### config.mk
export PLATFORM = ihp-sg13g2
export DESIGN_NAME = aes_host_sequencer_flat
export DESIGN_NICKNAME = d
export VERILOG_FILES = /design/src/rtl/aes_pkg.sv /design/src/rtl/aes_host_sequencer_if.sv /design/src/rtl/aes_word_packer.sv /design/src/rtl/aes_host_sequencer.sv /design/src/flat_wrapper.sv
export SDC_FILE = /design/constraint.sdc
export NUM_CORES = 1
export LEC_CHECK = 0
export BUFFER_PORTS_ARGS = -buffer_cell sg13g2_buf_1
export CAP_MARGIN = 20
export CORE_MARGIN = 22
export CORE_UTILIZATION = 48
export DETAILED_ROUTE_END_ITERATION = 16
export GPL_ROUTABILITY_DRIVEN = 0
export PLACE_DENSITY_LB_ADDON = 0.12
export SETUP_SLACK_MARGIN = 0.4
export SKIP_CTS_REPAIR_TIMING = 1
export SYNTH_ARGS = -nofsm -noshare
export SYNTH_HDL_FRONTEND = slang
export SYNTH_SLANG_ARGS = --single-unit
### constraint.sdc
create_clock -name clk -period 1.3 [get_ports clk]
set_input_delay 0.13 -clock clk [delete_from_list [all_inputs] [get_ports clk]]
set_output_delay 0.13 -clock clk [all_outputs]
set_load 0.02 [all_outputs]
### src/rtl/aes_pkg.sv
// Shared definitions for the AES host sequencer slice.
// Contents:
//   WORD_W / BLOCK_W / NWORDS : host word, AES block and words-per-block sizes
//   ADDR_MSG / ADDR_KEY       : write-target select values on the adress line
//   seq_state_t               : sequencer FSM states
package aes_pkg;

  localparam int WORD_W  = 32;
  localparam int BLOCK_W = 128;
  localparam int NWORDS  = BLOCK_W / WORD_W;

  localparam logic ADDR_MSG = 1'b0;
  localparam logic ADDR_KEY = 1'b1;

  typedef enum logic [1:0] {
    LOAD   = 2'd0,
    RUN    = 2'd1,
    UNLOAD = 2'd2
  } seq_state_t;

endpackage

### src/rtl/aes_host_sequencer_if.sv
// Host bus bundle between the host interface and the AES sequencer.
// Signals:
//   cs, rw, adress, wdata : transfer strobe, direction, write target, write data
//   rdata, rvalid         : read data and its one-cycle-late valid
//   busy, err             : core running / sticky timeout status
// Modports: master (host side), slave (sequencer side).
interface aes_host_sequencer_if;
  import aes_pkg::*;

  logic                cs;
  logic                rw;
  logic                adress;
  logic [0:WORD_W-1]   wdata;
  logic [0:WORD_W-1]   rdata;
  logic                rvalid;
  logic                busy;
  logic                err;

  modport master (
    output cs, rw, adress, wdata,
    input  rdata, rvalid, busy, err
  );

  modport slave (
    input  cs, rw, adress, wdata,
    output rdata, rvalid, busy, err
  );

endinterface

### src/rtl/aes_word_packer.sv
// Packs 32-bit host words into a 128-bit big-endian block.
// Word i lands in bits [32*i : 32*i+31]; word 0 is the first word written.
// The word counter saturates at NWORDS (block full); a further write restarts
// the block at word 0 without clearing the remaining words.
// Ports:
//   clk, reset : clock, asynchronous active-low reset
//   i_wr       : accept i_wdata this cycle
//   i_clr      : drop the counter to 0 (block contents are kept)
//   i_wdata    : host word
//   o_block    : packed block (registered)
//   o_full     : all NWORDS words present
module aes_word_packer
  import aes_pkg::*;
(
  input  logic               clk,
  input  logic               reset,
  input  logic               i_wr,
  input  logic               i_clr,
  input  logic [0:WORD_W-1]  i_wdata,
  output logic [0:BLOCK_W-1] o_block,
  output logic               o_full
);

  localparam logic [2:0] CNT_FULL = 3'(NWORDS);

  logic [0:BLOCK_W-1] r_block;
  logic [2:0]         r_cnt;
  logic [2:0]         w_idx;

  // A write to a full block restarts it at word 0.
  assign w_idx = (r_cnt == CNT_FULL) ? 3'd0 : r_cnt;

  always_ff @(posedge clk or negedge reset) begin
    if (!reset) begin
      r_block <= '0;
      r_cnt   <= '0;
    end else if (i_wr) begin
      for (int i = 0; i < NWORDS; i++) begin
        if (w_idx == 3'(i)) r_block[i*WORD_W +: WORD_W] <= i_wdata;
      end
      r_cnt <= w_idx + 3'd1;
    end else if (i_clr) begin
      r_cnt <= '0;
    end
  end

  assign o_block = r_block;
  assign o_full  = (r_cnt == CNT_FULL);

endmodule

### src/rtl/aes_host_sequencer.sv
// Bus-side sequencer between the 32-bit host bus and an AES-128 core.
// Host writes are packed into message and key blocks; once both are full the
// core is launched with a one-cycle core_start, the ciphertext is captured on
// core_done and handed back as four sequential 32-bit reads. A core that does
// not answer within TIMEOUT cycles sets the sticky err flag and the sequencer
// returns to loading (message must be rewritten, key is kept).
// Ports:
//   clk, reset  : clock, asynchronous active-low reset
//   bus         : host bus (slave modport)
//   message,key : packed blocks to the core (registered)
//   core_start  : one-cycle launch pulse
//   core_done   : core completion pulse, crypte valid with it
//   crypte      : ciphertext from the core
module aes_host_sequencer
  import aes_pkg::*;
#(
  parameter int TIMEOUT = 64
) (
  input  logic                 clk,
  input  logic                 reset,
  aes_host_sequencer_if.slave  bus,
  output logic [0:BLOCK_W-1]   message,
  output logic [0:BLOCK_W-1]   key,
  output logic                 core_start,
  input  logic                 core_done,
  input  logic [0:BLOCK_W-1]   crypte
);

  localparam int TW = $clog2(TIMEOUT);
  localparam logic [TW-1:0] TIMER_LAST = TW'(TIMEOUT - 1);
  localparam int RW = $clog2(NWORDS);
  localparam logic [RW-1:0] RD_LAST = RW'(NWORDS - 1);

  seq_state_t         r_state;
  logic [TW-1:0]      r_timer;
  logic [RW-1:0]      r_rd_cnt;
  logic [0:BLOCK_W-1] r_buf;
  logic [0:WORD_W-1]  r_rdata;
  logic               r_rvalid;
  logic               r_busy;
  logic               r_err;
  logic               r_core_start;

  logic w_msg_full;
  logic w_key_full;
  logic w_launch;
  logic w_wr;
  logic w_rd;
  logic w_wr_msg;
  logic w_wr_key;
  logic w_timeout;
  logic w_unload_last;
  logic w_clr_msg;

  assign w_wr = bus.cs && bus.rw;
  assign w_rd = bus.cs && !bus.rw;

  // Launch is decided from the registered counters; a write arriving in the
  // launch cycle is dropped so the block handed to the core cannot change.
  assign w_launch = (r_state == LOAD) && w_msg_full && w_key_full;
  assign w_wr_msg = (r_state == LOAD) && !w_launch && w_wr && (bus.adress == ADDR_MSG);
  assign w_wr_key = (r_state == LOAD) && !w_launch && w_wr && (bus.adress == ADDR_KEY);

  // core_done on the timeout cycle wins over the timeout.
  assign w_timeout     = (r_state == RUN) && !core_done && (r_timer == TIMER_LAST);
  assign w_unload_last = (r_state == UNLOAD) && w_rd && (r_rd_cnt == RD_LAST);
  // Only the message is invalidated; the key persists across blocks.
  assign w_clr_msg     = w_timeout || w_unload_last;

  aes_word_packer u_msg (
    .clk     (clk),
    .reset   (reset),
    .i_wr    (w_wr_msg),
    .i_clr   (w_clr_msg),
    .i_wdata (bus.wdata),
    .o_block (message),
    .o_full  (w_msg_full)
  );

  aes_word_packer u_key (
    .clk     (clk),
    .reset   (reset),
    .i_wr    (w_wr_key),
    .i_clr   (1'b0),
    .i_wdata (bus.wdata),
    .o_block (key),
    .o_full  (w_key_full)
  );

  always_ff @(posedge clk or negedge reset) begin
    if (!reset) begin
      r_state      <= LOAD;
      r_timer      <= '0;
      r_rd_cnt     <= '0;
      r_buf        <= '0;
      r_rdata      <= '0;
      r_rvalid     <= 1'b0;
      r_busy       <= 1'b0;
      r_err        <= 1'b0;
      r_core_start <= 1'b0;
    end else begin
      r_core_start <= 1'b0;
      // Every read strobe is answered next cycle so the bus never stalls;
      // outside UNLOAD the answer is zero.
      r_rvalid <= w_rd;
      if (w_rd && (r_state != UNLOAD)) r_rdata <= '0;

      case (r_state)
        LOAD: begin
          if (w_launch) begin
            r_state      <= RUN;
            r_core_start <= 1'b1;
            r_busy       <= 1'b1;
            r_timer      <= '0;
          end
        end
        RUN: begin
          r_timer <= r_timer + TW'(1);
          if (core_done) begin
            r_buf    <= crypte;
            r_err    <= 1'b0;
            r_rd_cnt <= '0;
            r_busy   <= 1'b0;
            r_state  <= UNLOAD;
          end else if (w_timeout) begin
            r_err   <= 1'b1;
            r_busy  <= 1'b0;
            r_state <= LOAD;
          end
        end
        UNLOAD: begin
          if (w_rd) begin
            for (int i = 0; i < NWORDS; i++) begin
              if (r_rd_cnt == RW'(i)) r_rdata <= r_buf[i*WORD_W +: WORD_W];
            end
            r_rd_cnt <= r_rd_cnt + RW'(1);
            if (r_rd_cnt == RD_LAST) r_state <= LOAD;
          end
        end
        default: r_state <= LOAD;
      endcase
    end
  end

  assign bus.rdata  = r_rdata;
  assign bus.rvalid = r_rvalid;
  assign bus.busy   = r_busy;
  assign bus.err    = r_err;
  assign core_start = r_core_start;

endmodule

### src/flat_wrapper.sv
// flat-port wrapper written by rule: the top's interface ports become plain ports
module aes_host_sequencer_flat import aes_pkg::*;
#(
  parameter int TIMEOUT = 64
)
  (clk, reset, message, key, core_start, core_done, crypte, bus_cs, bus_rw, bus_adress, bus_wdata, bus_rdata, bus_rvalid, bus_busy, bus_err);
  aes_host_sequencer_if bus_i ();
  input  logic clk;
  input  logic reset;
  output logic [0:BLOCK_W-1] message;
  output logic [0:BLOCK_W-1] key;
  output logic core_start;
  input  logic core_done;
  input  logic [0:BLOCK_W-1] crypte;
  input wire logic [$bits(bus_i.cs)-1:0] bus_cs;
  input wire logic [$bits(bus_i.rw)-1:0] bus_rw;
  input wire logic [$bits(bus_i.adress)-1:0] bus_adress;
  input wire logic [$bits(bus_i.wdata)-1:0] bus_wdata;
  output wire logic [$bits(bus_i.rdata)-1:0] bus_rdata;
  output wire logic [$bits(bus_i.rvalid)-1:0] bus_rvalid;
  output wire logic [$bits(bus_i.busy)-1:0] bus_busy;
  output wire logic [$bits(bus_i.err)-1:0] bus_err;
  assign bus_i.cs = bus_cs;
  assign bus_i.rw = bus_rw;
  assign bus_i.adress = bus_adress;
  assign bus_i.wdata = bus_wdata;
  assign bus_rdata = bus_i.rdata;
  assign bus_rvalid = bus_i.rvalid;
  assign bus_busy = bus_i.busy;
  assign bus_err = bus_i.err;
  aes_host_sequencer #(.TIMEOUT(TIMEOUT)) u_core (.clk(clk), .reset(reset), .bus(bus_i), .message(message), .key(key), .core_start(core_start), .core_done(core_done), .crypte(crypte));
endmodule
==> impl.org <==
** Logic synthesis
- Synth Net Count :: 1,299
- Number of storage elements in the synthesis netlist :: 436
- Top cell type's share of synthesized area :: 66.5%
- Part of the Yosys area used for sequential elements :: 66.5%
- Synthesized area :: 32,100 um2
- Gate count of the mapped netlist :: 1,133
- Unique masters post-synth :: 31
- Yosys top cell by area :: dfrbpq_1
- For this run, the number of Yosys warnings is 1.
- Avg Cell Area, Syn :: 28.3 um2
- After synthesis, the cell types taking the most area are dfrbpq_1, mux2_1, mux4_1.

** Worst setup path
- The critical path ends at u_core.u_key.o_block[48]$_DFFE_PN0P_.
- Along the worst path, the maximum fanout reaches 8.
- STA classifies the critical path endpoint as a flip-flop.
- Worst setup slack for register-to-register paths :: 0.09 ns
- Worst reg2reg path startpoint :: u_core.r_state[0]$_DFFE_PN0P_
- In this run the critical register-to-register path is captured at u_core.u_key.o_block[48]$_DFFE_PN0P_.
- The setup path with the least slack is of type flip-flop to flip-flop.
- Tracing the worst setup path back leads to its startpoint at u_core.r_state[0]$_DFFE_PN0P_.
- Depth of the most critical reg-to-reg path :: 7
- Worst endpoint required time :: 1.51 ns
- Setup crit start kind :: flip-flop
- Data arrives at the worst endpoint at 1.43 ns.

** Place
- After legalization and detailed placement, the total HPWL measured 56.5 mm.
- Port buffering added 457 buffers.
- Post-Place Setup Slack :: -0.137 ns

** Global routing
- After global routing, the most crowded layer is Metal2.
- Global-route wire length before repair :: 103 mm
- Via count of the first global-routing pass :: 12,300
- Global-route total usage across every layer :: 9.85%
- The number of antenna violations at the first check in global routing was 0.
- Maximum number of pins on one net before global-route repair :: 9
- In the global route stage, Metal3 resource usage came out at 17.3%.
- Summed over all layers, the global routing overflow is 0.
- Metal4 Track Usage GR :: 0%
- Global routing consumed, on the Metal2 layer, 22.5% of the routing resources.

** STA
- Highest achievable clock rate :: 824 MHz
- Max-slew violation count :: 0
- Tightest slew margin relative to the limit :: 89.5%
- The number of max-fanout violations in the final report came to 0.
- At the pin with the least slew margin, the transition time is 0.263 ns.
- Clock skew on the completed layout was measured at 0.00684 ns.
- Worst path setup slack after routing :: 0.0857 ns
- The clock period could shrink to 1.21 ns.
- The number of endpoints with negative hold slack in the final report was 0.
- Setup repair after global routing missed its margin :: true
- Final Setup Violations :: 0
- The final critical path takes up 93.4% of the cycle.

** Run
- Max Cap Violations :: 0

** Hold path
- Kind of path behind the tightest hold check :: primary input to flip-flop

** Finish
- The repair_antennas step left the layout with diodes totalling 0.
- Share of post-route cells with drive strength above 1 :: 11.0%
- Fin nets :: 2,095
- Final Util :: 65.0%
- Most common cell after layout, fill and taps aside :: buf_1
- Highest-count cells in the layout ignoring fill and taps :: buf_1, dfrbpq_1, mux2_1
- Compared with the post-synthesis result, the final layout area differs by 34.3%.

** Floorplan
- Die span in x :: 303 um
- Floorplan core area :: 66,400 um2
- The floorplan has 68 rows.
- Taps Inserted :: 0
- The die covers 91,600 um2.
- The floorplan step set the die height to 303 um.
- Starting utilization of the core area :: 48.4%
- Top-Level Pins :: 458

** Power
- Summed over all cells, the static leakage comes to 1.86 uW.
- For this design the ratio of total power to cell area is 1160 nW/um2.
- The worst-case IR drop observed on VDD is 17.5 mV.
- Power comes to 50,000 uW.

** Clocking
- TritonCTS created 64 clock buffers.
- The tree is rooted in a buf_8.
- CTS sink count :: 436
- The clock passes through at most 3 buffers.
- The H-tree was split into 3 levels.
- Clock-pin slew on the worst setup and hold paths :: 0.03 ns
- TritonCTS built the clock tree.
- The clock reaches the later pin of the worst-skew pair after 0.33 ns.

** Route
- Dividing the detail-routed wire length by the instance count gives 38.3 um.
- Final ANT Viol Nets :: 0
- Per-cell via count in the routed design :: 6.05
- Detailed-route DRC error count :: 0
- DRC violation total after the first TritonRoute iteration :: 506
- The routed design has 73.8 mm of wire.
- The routed layout has 11,700 vias.
- The first detailed-routing pass took 4 iterations.

** Outcome
- The run finished with clean final reports.
[per-stage QoR]
stage	TNS [ns]	hold WS [ns]	cell area, um2	std cells
floorplan	0	0.202	32700	1133
global placement	-5.65	0.293	36600	1693
detailed placement	-9.08	0.305	36600	1695
CTS	-1.83	-0.0645	39400	1761
global route	0	0.0165	43100	1929
finish	0	0.0482	43100	1929
[power breakdown]
part / internal (uW) / switching [uW]
registers: 26100 / 2200
logic: 5890 / 5330
clock network: 6730 / 3720
total: 38700 / 11200
[area by class of cell]
cell class / count / area (um2)
fill: 2842 / 23300
clock inverter: 1 / 10.9
clock buffer: 65 / 2750
multi-input combinational: 549 / 9600
sequential: 436 / 21400
inverter: 46 / 252
timing repair buffer: 832 / 9140
[cell families (layout without fill, tap and decap cells)]
| logic type | count (synthesis) | count (layout) | synth area share (%) |
|---|---|---|---|
| flip-flops | 436 | 436 | 66.5 |
| AO/OA/AOI/OAI | 60 | 60 | 1.97 |
| multiplexers | 419 | 419 | 25.7 |
| AND/OR/NAND/NOR | 68 | 68 | 2.05 |
| XOR/XNOR | 2 | 2 | 0.0904 |
| buffers and inverters | 148 | 944 | 3.72 |
[Yosys cell counts (all sizes together)]
master	number
a21o	7
a21oi	6
a221oi	1
a22oi	32
and2	5
and3	2
buf	102
dfrbpq	436
inv	46
mux2	387
mux4	32
nand2	9
nand2b	5
nand3	7
nand3b	3
nand4	3
nor2	11
nor2b	3
nor3	8
nor4	5
o21ai	14
or2	4
or3	1
or4	2
xnor2	2
[state kept, by name, indices dropped and copies added (netlist names)]
register and count:
u_core.r_buf 128, u_core.u_key.o_block 128, u_core.u_msg.o_block 128, u_core.bus.rdata 32, u_core.r_timer 6, u_core.u_key.r_cnt 3, u_core.u_msg.r_cnt 3, u_core.r_rd_cnt 2
u_core.r_state 2, u_core.bus.busy 1, u_core.bus.err 1, u_core.bus.rvalid 1, u_core.core_start 1
[routing by layer]
layer	wire [um]	vias up
Metal5	0	-
Metal1	-	6009
Metal2	37800	5537
Metal4	1230	0
Metal3	34800	116
[worst max-delay path: stages (launching register included)]
cell	delay, ns
dfrbpq_2	0.19
nor2_2	0.09
nand3_1	0.10
buf_4	0.11
or4_2	0.27
buf_16	0.11
buf_16	0.08
mux2_1	0.13
[how the worst min path moves through the flow]
| stage | start | endpoint | cells after the start |
|---|---|---|---|
| final | crypte[41] | u_core.r_buf[41]$_DFFE_PN0P_ | 2 |
| after global routing | crypte[41] | u_core.r_buf[41]$_DFFE_PN0P_ | 2 |
| after detailed placement | u_core.bus.err$_DFFE_PN0P_ | u_core.bus.err$_DFFE_PN0P_ | 2 |
| after global placement | u_core.bus.err$_DFFE_PN0P_ | u_core.bus.err$_DFFE_PN0P_ | 2 |
| after CTS | crypte[16] | u_core.r_buf[16]$_DFFE_PN0P_ | 2 |
| after floorplan | core_done | u_core.bus.err$_DFFE_PN0P_ | 1 |
Power figures use the tool's default switching activity.
